--- config.mk ---
export PLATFORM = asap7
export DESIGN_NAME = bam_ctrl
export DESIGN_NICKNAME = d
export VERILOG_FILES = /design/src/rtl/bam_ctrl_pkg.sv /design/src/rtl/bam_ctrl_decode.sv /design/src/rtl/bam_ctrl.sv
export SDC_FILE = /design/constraint.sdc
export NUM_CORES = 1
export LEC_CHECK = 0
export BUFFER_PORTS_ARGS = -buffer_cell BUFx2_ASAP7_75t_R
export CAP_MARGIN = 20
export CORE_MARGIN = 1
export CORE_UTILIZATION = 30
export CORNER = BC
export CTS_CLUSTER_SIZE = 14
export DETAILED_ROUTE_END_ITERATION = 8
export PLACE_DENSITY = 0.55
export REMOVE_ABC_BUFFERS = 1
export SLEW_MARGIN = 20
export SYNTH_ARGS = -nofsm -noshare
export SYNTH_HDL_FRONTEND = slang
export SYNTH_SLANG_ARGS = --single-unit
--- constraint.sdc ---
# times in ps, capacitances in fF
create_clock -name clk -period 183 [get_ports clk]
set_input_delay 9.15 -clock clk [delete_from_list [all_inputs] [get_ports clk]]
set_output_delay 9.15 -clock clk [all_outputs]
set_load 1 [all_outputs]
--- src/rtl/bam_ctrl_pkg.sv ---
`default_nettype none
// ============================================================================
// Module : bam_ctrl_pkg
// Brief  : Shared kind codes, FSM states and field positions for bam_ctrl.
// Rev    : 1.0  initial release
// ============================================================================
package bam_ctrl_pkg;

    localparam int IMM_W = 16;

    localparam int KIND_HI  = 31;
    localparam int KIND_LO  = 29;
    localparam int SEL_HI   = 28;
    localparam int SEL_LO   = 26;
    localparam int RD_HI    = 25;
    localparam int RD_LO    = 21;
    localparam int RS1_HI   = 20;
    localparam int RS1_LO   = 16;
    localparam int RS2_HI   = 15;
    localparam int RS2_LO   = 11;
    localparam int MADDR_HI = 10;
    localparam int MADDR_LO = 6;

    // Kind codes are plain constants: 100-111 are illegal but must still be representable.
    localparam logic [2:0] C_KIND_NOP    = 3'b000;
    localparam logic [2:0] C_KIND_ALU_ST = 3'b001;
    localparam logic [2:0] C_KIND_CMP    = 3'b010;
    localparam logic [2:0] C_KIND_LDI    = 3'b011;

    typedef enum logic [2:0] {
        ST_IDLE  = 3'd0,
        ST_READ  = 3'd1,
        ST_MEMWR = 3'd2,
        ST_FLAG  = 3'd3,
        ST_RFWR  = 3'd4,
        ST_DONE  = 3'd5
    } state_t;

    function automatic logic [2:0] kind_of(input logic [31:0] word);
        return word[KIND_HI:KIND_LO];
    endfunction

endpackage
`default_nettype wire

--- src/rtl/bam_ctrl_decode.sv ---
`default_nettype none
// ============================================================================
// Module : bam_ctrl_decode
// Brief  : Combinational field split of the latched instruction word.
// Rev    : 1.0  initial release
// ============================================================================
module bam_ctrl_decode
    import bam_ctrl_pkg::*;
(
    input  logic [31:0] instr_q,
    output logic [2:0]  kind,
    output logic [2:0]  alu_sel,
    output logic [4:0]  rd,
    output logic [4:0]  rs1,
    output logic [4:0]  rs2,
    output logic [4:0]  maddr,
    output logic [31:0] imm,
    output logic        illegal
);

    assign kind    = instr_q[KIND_HI:KIND_LO];
    assign alu_sel = instr_q[SEL_HI:SEL_LO];
    assign rd      = instr_q[RD_HI:RD_LO];
    assign rs1     = instr_q[RS1_HI:RS1_LO];
    assign rs2     = instr_q[RS2_HI:RS2_LO];
    assign maddr   = instr_q[MADDR_HI:MADDR_LO];
    assign imm     = {{(32-IMM_W){1'b0}}, instr_q[IMM_W-1:0]};
    assign illegal = instr_q[KIND_HI];

endmodule
`default_nettype wire

--- src/rtl/bam_ctrl.sv ---
`default_nettype none
// ============================================================================
// Module : bam_ctrl
// Brief  : Multi-cycle sequencer driving the bam register file, ALU and RAM.
// Rev    : 1.0  initial release
// ============================================================================
module bam_ctrl
    import bam_ctrl_pkg::*;
#(
    parameter int CNT_W = 16
) (
    input  logic             clk,
    input  logic             rst_n,
    input  logic             instr_valid,
    input  logic [31:0]      instr,
    output logic             instr_ready,
    output logic             done,
    output logic             err,
    output logic             zf_q,
    output logic [CNT_W-1:0] retired,
    output logic [4:0]       bam_ra1,
    output logic [4:0]       bam_ra2,
    output logic [2:0]       bam_sel,
    output logic [4:0]       bam_dir,
    output logic             bam_wr,
    output logic [4:0]       bam_dirb,
    output logic [31:0]      bam_di,
    output logic             bam_reg_write,
    input  logic             bam_zf
);

    state_t           r_state;
    state_t           w_next;
    logic [31:0]      r_instr_q;
    logic             r_zf_q;
    logic [CNT_W-1:0] r_retired;

    logic [2:0]       w_kind;
    logic [2:0]       w_alu_sel;
    logic [4:0]       w_rd;
    logic [4:0]       w_rs1;
    logic [4:0]       w_rs2;
    logic [4:0]       w_maddr;
    logic [31:0]      w_imm;
    logic             w_illegal;
    logic             w_accept;

    bam_ctrl_decode u_decode (
        .instr_q (r_instr_q),
        .kind    (w_kind),
        .alu_sel (w_alu_sel),
        .rd      (w_rd),
        .rs1     (w_rs1),
        .rs2     (w_rs2),
        .maddr   (w_maddr),
        .imm     (w_imm),
        .illegal (w_illegal)
    );

    assign w_accept = instr_valid && instr_ready;

    always_ff @(posedge clk or negedge rst_n) begin
        if (!rst_n) begin
            r_state <= ST_IDLE;
        end else begin
            r_state <= w_next;
        end
    end

    // The IDLE branch decodes the incoming word, since instr_q is only loaded on this edge.
    always_comb begin
        w_next = r_state;
        case (r_state)
            ST_IDLE: begin
                if (instr_valid) begin
                    case (kind_of(instr))
                        C_KIND_ALU_ST, C_KIND_CMP: w_next = ST_READ;
                        C_KIND_LDI:                w_next = ST_RFWR;
                        default:                   w_next = ST_DONE;
                    endcase
                end
            end
            ST_READ: w_next = (w_kind == C_KIND_CMP) ? ST_FLAG : ST_MEMWR;
            default: w_next = ST_IDLE;
        endcase
    end

    always_comb begin
        instr_ready   = 1'b0;
        done          = 1'b0;
        err           = 1'b0;
        bam_wr        = 1'b0;
        bam_reg_write = 1'b0;
        case (r_state)
            ST_IDLE:  instr_ready = 1'b1;
            ST_MEMWR: begin
                bam_wr = 1'b1;
                done   = 1'b1;
            end
            ST_FLAG:  done = 1'b1;
            ST_RFWR:  begin
                bam_reg_write = 1'b1;
                done          = 1'b1;
            end
            ST_DONE:  begin
                done = 1'b1;
                err  = w_illegal;
            end
            default:  instr_ready = 1'b0;
        endcase
    end

    always_ff @(posedge clk or negedge rst_n) begin
        if (!rst_n) begin
            r_instr_q <= '0;
            r_zf_q    <= 1'b0;
            r_retired <= '0;
        end else begin
            if (w_accept) begin
                r_instr_q <= instr;
            end
            if (r_state == ST_MEMWR || r_state == ST_FLAG) begin
                r_zf_q <= bam_zf;
            end
            if (done) begin
                r_retired <= r_retired + 1'b1;
            end
        end
    end

    // Datapath fields come straight from instr_q so they hold until the next accept.
    assign bam_ra1  = w_rs1;
    assign bam_ra2  = w_rs2;
    assign bam_sel  = w_alu_sel;
    assign bam_dir  = w_maddr;
    assign bam_dirb = w_rd;
    assign bam_di   = w_imm;
    assign zf_q     = r_zf_q;
    assign retired  = r_retired;

endmodule
`default_nettype wire

Word level (Yosys, flattened, before mapping)
Cells that the tools add are included.
{"block": "totals", "register_bits": 52, "latchBits": 0, "ram_bits": 0, "mem_bits_ro": 0, "in_bits": 36, "output_inout_bits": 77, "elab_cells": 29, "mem_count": 0}
{"block": "op_classes", "addsub": 1, "mul": 0, "div_mod_pow": 0, "magnitude_cmp": 0, "n_eq_ne": 10, "shifts": 0, "muxes": 9, "bitwise": 0, "reduce_logical": 5}
{"operator": "adder 16 x 1 -> 16 bit (second input constant)", "count": 1}
{"operator": "equality test 3 x 2 -> 1 bit (second input constant)", "count": 5}
{"operator": "one-hot mux 3 bit (2 select lines)", "count": 2}
{"operator": "equality test 3 x 1 -> 1 bit (second input constant)", "count": 2}
{"operator": "equality test 3 bit (second input constant)", "count": 2}
{"operator": "2-to-1 mux 1 bit", "count": 6}
{"operator": "OR reduction 4 bit", "count": 1}
{"operator": "zero test 3 bit", "count": 1}
{"operator": "2-to-1 mux 3 bit", "count": 1}
{"operator": "!= test 2 bit (second input constant)", "count": 1}
{"operator": "OR reduction 2 bit", "count": 1}
{"operator": "logical AND 1 bit", "count": 1}
{"operator": "logical OR 1 bit", "count": 1}

Longest topological paths before layout
Gate-level depths: netlist (run 1).
{"block": "depth", "depth_word": 5, "mapped_depth": 7}

Hierarchy
Synthesis (run 1) repeated with hierarchy kept, for this count alone.
{"block": "unflattened", "cells_unflattened": 291, "area_unflattened_um2": 39.016}
{"module": "bam_ctrl", "instances": 1, "cells_each": 231, "area_each_um2": 34.671, "seq_area_each_um2": 19.712}
{"module": "bam_ctrl_decode", "instances": 1, "cells_each": 60, "area_each_um2": 4.345, "seq_area_each_um2": 0.000}

Worst setup path before layout (run 1)
Ideal clock, no wire load.
{"block": "synth_timing", "path_kind": "register to register", "start": "register r_state[2]", "end": "register r_retired[13] (netlist: retired[13])", "setup_time_ps": 15.2, "arrival_time_ps": 172.0, "t_required_ps": 167.8, "slack_ps": -4.2, "stages_incl_launch_ff": 5, "path_buffers": 0, "period_less_slack_ps": 187.2, "cell_sequence": "DFFASRHQNx1 -> XNOR2x1 -> OR4x2 -> OR5x1 -> XNOR2x1"}
{"block": "synth_via", "elab_chain_len": 3}
{"item": "start: declaration", "line_no": "bam_ctrl.sv:32", "source": "state_t r_state;"}
{"item": "start signal: assignment", "line_no": "bam_ctrl.sv:66", "source": "r_state <= w_next;"}
{"item": "equality test 3 x 2 -> 1 bit / equality test 3 bit (equally long branches)", "line_no": "bam_ctrl.sv:94", "source": "case (r_state)"}
{"item": "OR reduction 4 bit (no line) (*)"}
{"item": "2-to-1 mux 1 bit (*)", "line_no": "bam_ctrl.sv:94"}
{"item": "end signal: assignment", "line_no": "bam_ctrl.sv:126", "source": "r_retired <= r_retired + 1'b1;"}
{"item": "end: declaration", "line_no": "bam_ctrl.sv:36", "source": "logic [CNT_W-1:0] r_retired;"}
Mark *: on every way between the ends. The rest lies on a longest branch, timed or not.
A chain may end at the register's enable or synchronous reset.

Final worst setup path (run 1)
{"block": "layout_timing", "start": "register r_state[2]", "end": "register r_instr_q[3]"}
{"block": "layout_via", "elab_chain_len": 3}
{"item": "zero test 3 bit", "line_no": "bam_ctrl.sv:94"}
{"item": "2-to-1 mux 1 bit", "line_no": "bam_ctrl.sv:94"}
{"item": "logical AND 1 bit", "line_no": "bam_ctrl.sv:60", "source": "assign w_accept = instr_valid && instr_ready;"}
{"item": "end signal: assignment", "line_no": "bam_ctrl.sv:120", "source": "r_instr_q <= instr;"}
{"item": "end: declaration", "line_no": "bam_ctrl.sv:34", "source": "logic [31:0] r_instr_q;"}
No other way between the ends.

==> impl_metrics.sql, run 1 <==
INSERT INTO impl_metrics (metric_group, metric, value, unit) VALUES
('outcome', 'outcome', 'finished, final reports clean', ''),
('yosys', 'synth.distinct_cells', '25', ''),
('die', 'ioPinCount', '113', ''),
('sta', 'report.final.hold_viol_count', '0', ''),
('run', 'max-cap-violations', '0', ''),
('die', 'die_x', '13.38', 'µm'),
('die', 'design.core.area', '125.5', 'µm²'),
('yosys', 'yosys_warnings', '1', ''),
('placed_design', 'dp.final_hpwl', '573.9', 'µm'),
('die', 'dieArea', '179.1', 'µm²'),
('sta', 'clock.fmax', '5495', 'MHz'),
('detailed_routing', 'wire_per_inst', '1.335', 'µm'),
('power_and_ir_drop', 'power_report.internal_total', '1.336', 'mW'),
('global_routing', 'number_of_global_route_vias_before_repair', '2940', ''),
('power_and_ir_drop', 'total_switching_power', '709.6', 'µW'),
('yosys', 'post_synth_fa_ha_maj_area_fraction', '0', '%'),
('die', 'fp.dieH', '13.38', 'µm'),
('power_and_ir_drop', 'power.combinational.fraction', '51.6', '%'),
('sta', 'maxSlewHeadroom', '74.73', '%'),
('placed_design', 'numPlacedInstances', '482', ''),
('cells_and_area', 'areaGrowthSynthToFinish', '44.36', '%'),
('cells_and_area', 'layout.cells.non_filler', '591', ''),
('cells_and_area', 'share_of_final_layout_standard_cells_stronger_than_drive_strength_1', '48.72', '%'),
('power_and_ir_drop', 'share_seq_of_total_power', '36.8', '%'),
('critical_path', 'max_stage_delay', '49', 'ps'),
('critical_path', 'path_cells', 'BUFx3, AND3x2, AND2x2, BUFx6f, AO21x1', ''),
('sta', 'setup_viol', '0', ''),
('power_and_ir_drop', 'total_leakage_power', '26.85', 'nW'),
('critical_path', 'cp-end-kind', 'register', ''),
('sta', 'final.setup_skew', '2.735', 'ps'),
('power_and_ir_drop', 'vdd.ir_drop.worst', '7.904', 'mV'),
('power_and_ir_drop', 'power_per_cell_area', '36450', 'nW/µm²'),
('yosys', 'syn-cell-area', '38.89', 'µm²'),
('cts', 'clock_latency', '44', 'ps'),
('detailed_routing', 'ant_nets', '0', ''),
('global_routing', 'grt_first_pass_wirelength', '1.311', 'mm'),
('die', 'std_cell_rows', '41', ''),
('sta', 'layout_min_cycle_time', '182.0', 'ps'),
('critical_path', 'timing.critical_path.fanout_max', '26', ''),
('critical_path', 'critical_path_required', '214', 'ps'),
('critical_path', 'crit_path_start', 'r_state[2]', ''),
('detailed_routing', 'routed_wl', '789', 'µm'),
('placed_design', 'port_buffers', '96', ''),
('sta', 'tightestPinTransition', '80.86', 'ps'),
('critical_path', 'slowest_stage', 'DFFASRHQNx1_ASAP7_75t_R', ''),
('global_routing', 'pin_count_of_the_biggest_net_entering_global_routing', '31', ''),
('cts', 'h_tree_depth', '2', ''),
('yosys', 'synth_comb_area_leader', 'buffers and inverters', ''),
('yosys', 'syn-mean-instance-area', '0.1355', 'µm²'),
('yosys', 'synth_seq_cells', '52', ''),
('yosys', 'synth-compound-area-share', '8.886', '%'),
('yosys', 'synth-xor-area-share', '6.824', '%'),
('cells_and_area', 'antenna_cells_inserted', '0', ''),
('cells_and_area', 'final_util', '44.72', '%'),
('detailed_routing', 'detail_route.drc_violations', '0', ''),
('critical_path', 'crit_family', 'flip-flops', ''),
('placed_design', 'finalWeightedCongestion', '0.5312', ''),
('critical_path', 'critical_path_cell_count', '5', ''),
('yosys', 'synthesis.instances', '287', ''),
('cts', 'clockBufferDepth', '2', ''),
('detailed_routing', 'dr_vias', '2909', ''),
('sta', 'slew_viol_final', '0', ''),
('yosys', 'seq_area_frac_synth', '50.69', '%'),
('critical_path', 'critical_path.reg2reg.endpoint', 'r_instr_q[3]', ''),
('cts', 'clock_tree_from_tritoncts', 'done', ''),
('power_and_ir_drop', 'clock_power_share', '11.6', '%'),
('sta', 'timing.final.crit_share', '99.44', '%'),
('cells_and_area', 'final_nets', '545', ''),
('yosys', 'synth-async-reset-ratio', '100.0', '%'),
('yosys', 'top_flip_flop_cell_by_instance_count_after_synthesis', 'DFFASRHQNx1_ASAP7_75t_R', ''),
('critical_path', 'timing.critical_path.to', 'r_instr_q[3]', '');
## repair_timing
action	in CTS	in global routing
gates resized for setup	0	2
hold buffers	96	2
setup buffers	0	4
hold endpoints to repair	57	2
endpoints found under the setup margin	0	13
## metrics by stage
step                setup slack (ps)  hold WS (ps)  cell area (µm²)  TNS (ps)
floorplan                     -42.67        -7.754            36.95     -1252
global placement               4.902         22.11            47.79         0
detailed placement             3.470         21.88            47.79         0
CTS                           0.4751      0.006106            55.61         0
global route                 -0.1753        0.2444            56.13   -0.1753
finish                         1.016         1.634            56.13         0
## worst min path at each step
stage	depth (start not counted)	endpoint	from	slack [ps]
2_1_floorplan	0	r_instr_q[0]	rst_n	-8
3_3_place_gp	1	retired[4]	rst_n	22
3_5_place_dp	1	retired[5]	rst_n	22
4_1_cts	4	r_instr_q[26]	instr[26]	0.006
6_report	4	r_instr_q[31]	instr[31]	2
5_1_grt	4	r_instr_q[31]	instr[31]	0.2
## flip-flops by register name (all words and copies together) (netlist names)
signal	cells
r_instr_q	32
retired	16
r_state	3
zf_q	1
## logic make-up after synthesis
family | count (synthesis)
buf+inv | 117
xor+xnor | 16
compound gates | 38
flops | 52
simple gates | 62
other cells | 2
## power groups by stage
| stage | Combinational, mW | Sequential, mW | Clock (mW) |
|---|---|---|---|
| 2_1_floorplan | 0.603 | 0.766 | 0 |
| 3_3_place_gp | 0.993 | 0.763 | 0 |
| 3_5_place_dp | 0.996 | 0.764 | 0 |
| 4_1_cts | 1.04 | 0.754 | 0.246 |
| 5_1_grt | 1.12 | 0.764 | 0.258 |
| 6_report | 1.06 | 0.752 | 0.238 |
## Yosys cell counts, types with 2 or more instances
cell type                 n  share of area (%)
BUFx2_ASAP7_75t_R        59                 11
INVx1_ASAP7_75t_R        54                6.1
DFFASRHQNx1_ASAP7_75t_R  52                 51
AO21x1_ASAP7_75t_R       33                7.4
NOR2x1_ASAP7_75t_R       31                7.0
XNOR2x2_ASAP7_75t_R      10                4.1
OR3x1_ASAP7_75t_R         6                1.3
XNOR2x1_ASAP7_75t_R       6                2.7
AND2x2_ASAP7_75t_R        4               0.90
AND3x1_ASAP7_75t_R        4               0.90
OR4x1_ASAP7_75t_R         4                1.0
OR4x2_ASAP7_75t_R         4                1.2
BUFx6f_ASAP7_75t_R        3                1.1
OA21x2_ASAP7_75t_R        3               0.79
NAND2x1_ASAP7_75t_R       2               0.45
OR2x4_ASAP7_75t_R         2               0.60
OR3x4_ASAP7_75t_R         2               0.67
## tightest hold or removal path, stage by stage
cell	delay, ps
BUFx2_ASAP7_75t_R	10
BUFx2_ASAP7_75t_R	13
BUFx2_ASAP7_75t_R	13
AO21x1_ASAP7_75t_R	14
## cell usage in the layout, fill, tap and decap left out, drive strengths merged
cell type / count
AND3: 4
TIEHI: 52
OR3: 8
AO21: 33
OR2: 3
BUF: 219
OR4: 8
INV: 54
DFFASRHQN: 52
OA22: 1
AND4: 1
TIELO: 16
NAND2: 2
XNOR2: 16
OAI21: 1
OR5: 1
AND2: 4
NOR2: 31
OA21: 3
## area by class of cell
type / count / area, µm²
fill: 670 / 69.40
sequential: 52 / 19.71
timing repair buffer: 212 / 15.95
multi-input combinational: 116 / 11.91
tie: 68 / 2.974
tap: 82 / 2.391
inverter: 54 / 2.377
clock buffer: 7 / 0.8165
## metal layers
layer	routed length, µm	up-vias	GRT usage, %
M3	370	157	11.27
M7	0	-	0
M4	74	58	2.920
M2	295	1516	11.13
M1	-	1178	-
M6	0	0	0
M5	50	0	2.329
No activity file was read; power rests on OpenSTA's default activity.
==> run 2, diff against run 1 <==
==> constraint.sdc (replaced) <==
# times in ps, capacitances in fF
create_clock -name clk -period 183 [get_ports clk]
set_input_delay 18.3 -clock clk [delete_from_list [all_inputs] [get_ports clk]]
set_output_delay 18.3 -clock clk [all_outputs]
set_load 1 [all_outputs]
==> run 2 against run 1 <==
Register-to-register slack is essentially flat. Sequential cell count is the same. Sequential share of layout area grew 1.4 points. Non-clock buffer count shrank 32. Sequential power is essentially flat. Routed wire length shrank 4.9%. Critical path depth shrank 1. Critical path type unchanged. Combinational power is essentially flat. Final area shrank 3.9%. Via count shrank 5.2%.
==> impl_metrics.sql, run 2 (synthesized netlist as in run 1, its figures left out) <==
INSERT INTO impl_metrics (metric_group, metric, value, unit) VALUES
('cells_and_area', 'antenna_cells_inserted', '0', ''),
('placed_design', 'finalWeightedCongestion', '0.5280', ''),
('sta', 'timing.final.crit_share', '98.72', '%'),
('detailed_routing', 'detailedRoute.firstIterationViolations', '58', ''),
('run', 'max-cap-violations', '0', ''),
('die', 'ioPinCount', '113', ''),
('detailed_routing', 'detail_route.drc_violations', '0', ''),
('cts', 'h_tree_depth', '2', ''),
('detailed_routing', 'first_pass_iters', '3', ''),
('critical_path', 'cp.buffers_inverters', '0', ''),
('cells_and_area', 'commonest_non_fill_non_tap_cell_in_the_layout', 'BUFx2_ASAP7_75t_R', ''),
('sta', 'final.setup_skew', '2.430', 'ps'),
('sta', 'totalNegativeSetupSlack', '0', 'ps'),
('power_and_ir_drop', 'vdd.ir_drop.worst', '9.389', 'mV'),
('sta', 'setup_viol', '0', ''),
('die', 'dieArea', '179.1', 'µm²'),
('sta', 'hold_slack', '2.381', 'ps'),
('sta', 'rsz0062_at_grt', 'yes', ''),
('cts', 'cts_clock_pin_slew_for_the_worst_setup_and_hold_paths', '20', 'ps'),
('power_and_ir_drop', 'fin_total_pwr', '2.036', 'mW'),
('detailed_routing', 'wire_per_inst', '1.342', 'µm'),
('detailed_routing', 'ant_nets', '0', ''),
('die', 'fp.dieH', '13.38', 'µm'),
('power_and_ir_drop', 'total_leakage_power', '25.55', 'nW'),
('global_routing', 'globalRoute.totalOverflow', '0', ''),
('die', 'effective_utilization_at_floorplan', '30.98', '%'),
('power_and_ir_drop', 'power_per_cell_area', '37730', 'nW/µm²'),
('min_path', 'timing.hold.worst.class', 'primary input to register', ''),
('critical_path', 'cp-end-kind', 'register', ''),
('global_routing', 'pin_count_of_the_biggest_net_entering_global_routing', '29', ''),
('critical_path', 'slowest_stage', 'DFFASRHQNx1_ASAP7_75t_R', ''),
('cells_and_area', 'final_nets', '513', ''),
('sta', 'report.final.hold_viol_count', '0', ''),
('detailed_routing', 'dr_vias', '2758', ''),
('cells_and_area', 'largest_reg_flops', '32', ''),
('placed_design', 'preCtsSetupSlack', '2.870', 'ps'),
('cells_and_area', 'most-common-layout-cells', '162 x BUFx2_ASAP7_75t_R, 53 x INVx1_ASAP7_75t_R, 52 x DFFASRHQNx1_ASAP7_75t_R, 52 x TIEHIx1_ASAP7_75t_R, 33 x AO21x1_ASAP7_75t_R', ''),
('placed_design', 'dp.final_hpwl', '565.1', 'µm'),
('cts', 'cts_inserted_buffers', '5', ''),
('cts', 'clock_latency', '43', 'ps'),
('detailed_routing', 'routed_via_density', '4.934', ''),
('critical_path', 'path_cells', 'OR4x1, OR4x2, OR3x4, XNOR2x1', ''),
('critical_path', 'cp.arrival', '210', 'ps'),
('sta', 'slew_viol_final', '0', ''),
('critical_path', 'path_class', 'register to register', ''),
('die', 'std_cell_rows', '41', ''),
('sta', 'clock.fmax', '5536', 'MHz'),
('global_routing', 'grt_usage', '5.313', '%'),
('cts', 'clock_tree_from_tritoncts', 'done', ''),
('cts', 'clockBufferDepth', '2', ''),
('cts', 'clock-sinks', '52', ''),
('sta', 'setup_slack', '2.348', 'ps'),
('critical_path', 'crit_family', 'simple AND/OR/NAND/NOR gates', ''),
('die', 'die_x', '13.38', 'µm'),
('critical_path', 'max_stage_delay', '45', 'ps'),
('critical_path', 'critical_path_required', '213', 'ps'),
('outcome', 'outcome', 'finished, final reports clean', ''),
('die', 'design.core.area', '125.5', 'µm²'),
('detailed_routing', 'routed_wl', '750', 'µm'),
('sta', 'maxSlewHeadroom', '75.60', '%'),
('cells_and_area', 'top_register_by_number_of_flip_flops', 'r_instr_q', ''),
('critical_path', 'timing.critical_path.fanout_max', '7', ''),
('cells_and_area', 'areaGrowthSynthToFinish', '38.77', '%'),
('cells_and_area', 'share_of_final_layout_standard_cells_stronger_than_drive_strength_1', '45.28', '%'),
('critical_path', 'worstSetupStartpointType', 'register', ''),
('cts', 'ctsRootBufferMaster', 'BUFx4_ASAP7_75t_R', ''),
('global_routing', 'number_of_global_route_vias_before_repair', '2792', ''),
('placed_design', 'port_buffers', '96', ''),
('sta', 'layout_min_cycle_time', '180.7', 'ps'),
('global_routing', 'grt_first_pass_wirelength', '1.251', 'mm'),
('sta', 'tightestPinTransition', '78.08', 'ps');
[run 2: power breakdown]
part	switching, mW	leakage, nW	internal (mW)
Clock	0.126	0.685	0.115
Sequential	0.118	5.82	0.633
Combinational	0.456	19.0	0.589
[run 2: path summary, 6_finish.rpt]
path / end / slack, ps / cells after the start / start
setup / recovery: retired[11] / 2 / 4 / retired[0]
hold / removal: r_state[2] / 2 / 3 / instr[31]
setup reg to reg: retired[11] / 2 / 4 / retired[0]
hold reg to reg: retired[15] / 42 / 2 / retired[15]
max in group asynchronous: r_state[2] / 120 / 4 / rst_n
min in group asynchronous: retired[6] / 5 / 3 / rst_n
[run 2: what timing repair did]
| action | in CTS | in global routing |
|---|---|---|
| hold buffers | 67 | 0 |
| setup buffers | 2 | 2 |
| endpoints found under the hold margin | 61 | 0 |
| pin swaps | 1 | 7 |
| endpoints found under the setup margin | 2 | 21 |
| resized for setup | 1 | 4 |
[run 2: worst min-delay path: cells and delay by family]
kind	cells	cell delay, ps
AOI/OAI and AO/OA	1	17
buffers and inverters	2	24
[run 2: layout make-up]
type,count,area (µm²)
Clock buffer,7,0.8602
Multi-Input combinational cell,116,11.91
Tie cell,68,2.974
Tap cell,82,2.391
Inverter,54,2.377
Timing Repair Buffer,180,13.73
Fill cell,683,71.57
Sequential cell,52,19.71
[run 2: layer usage]
metal | GRT usage, % | routed length (µm)
M3 | 10.08 | 333
M5 | 2.492 | 56
M6 | 0 | 0
M2 | 11.16 | 286
M7 | 0 | 0
M4 | 2.541 | 72
[run 2: metrics by stage]
stage	utilization [%]	instance area, µm²	cells
final	42.98	53.96	559
after global placement	37.96	47.65	481
after detailed placement	37.96	47.65	481
after global routing	42.98	53.96	559
after floorplan	-	36.95	290
after CTS	42.73	53.64	557
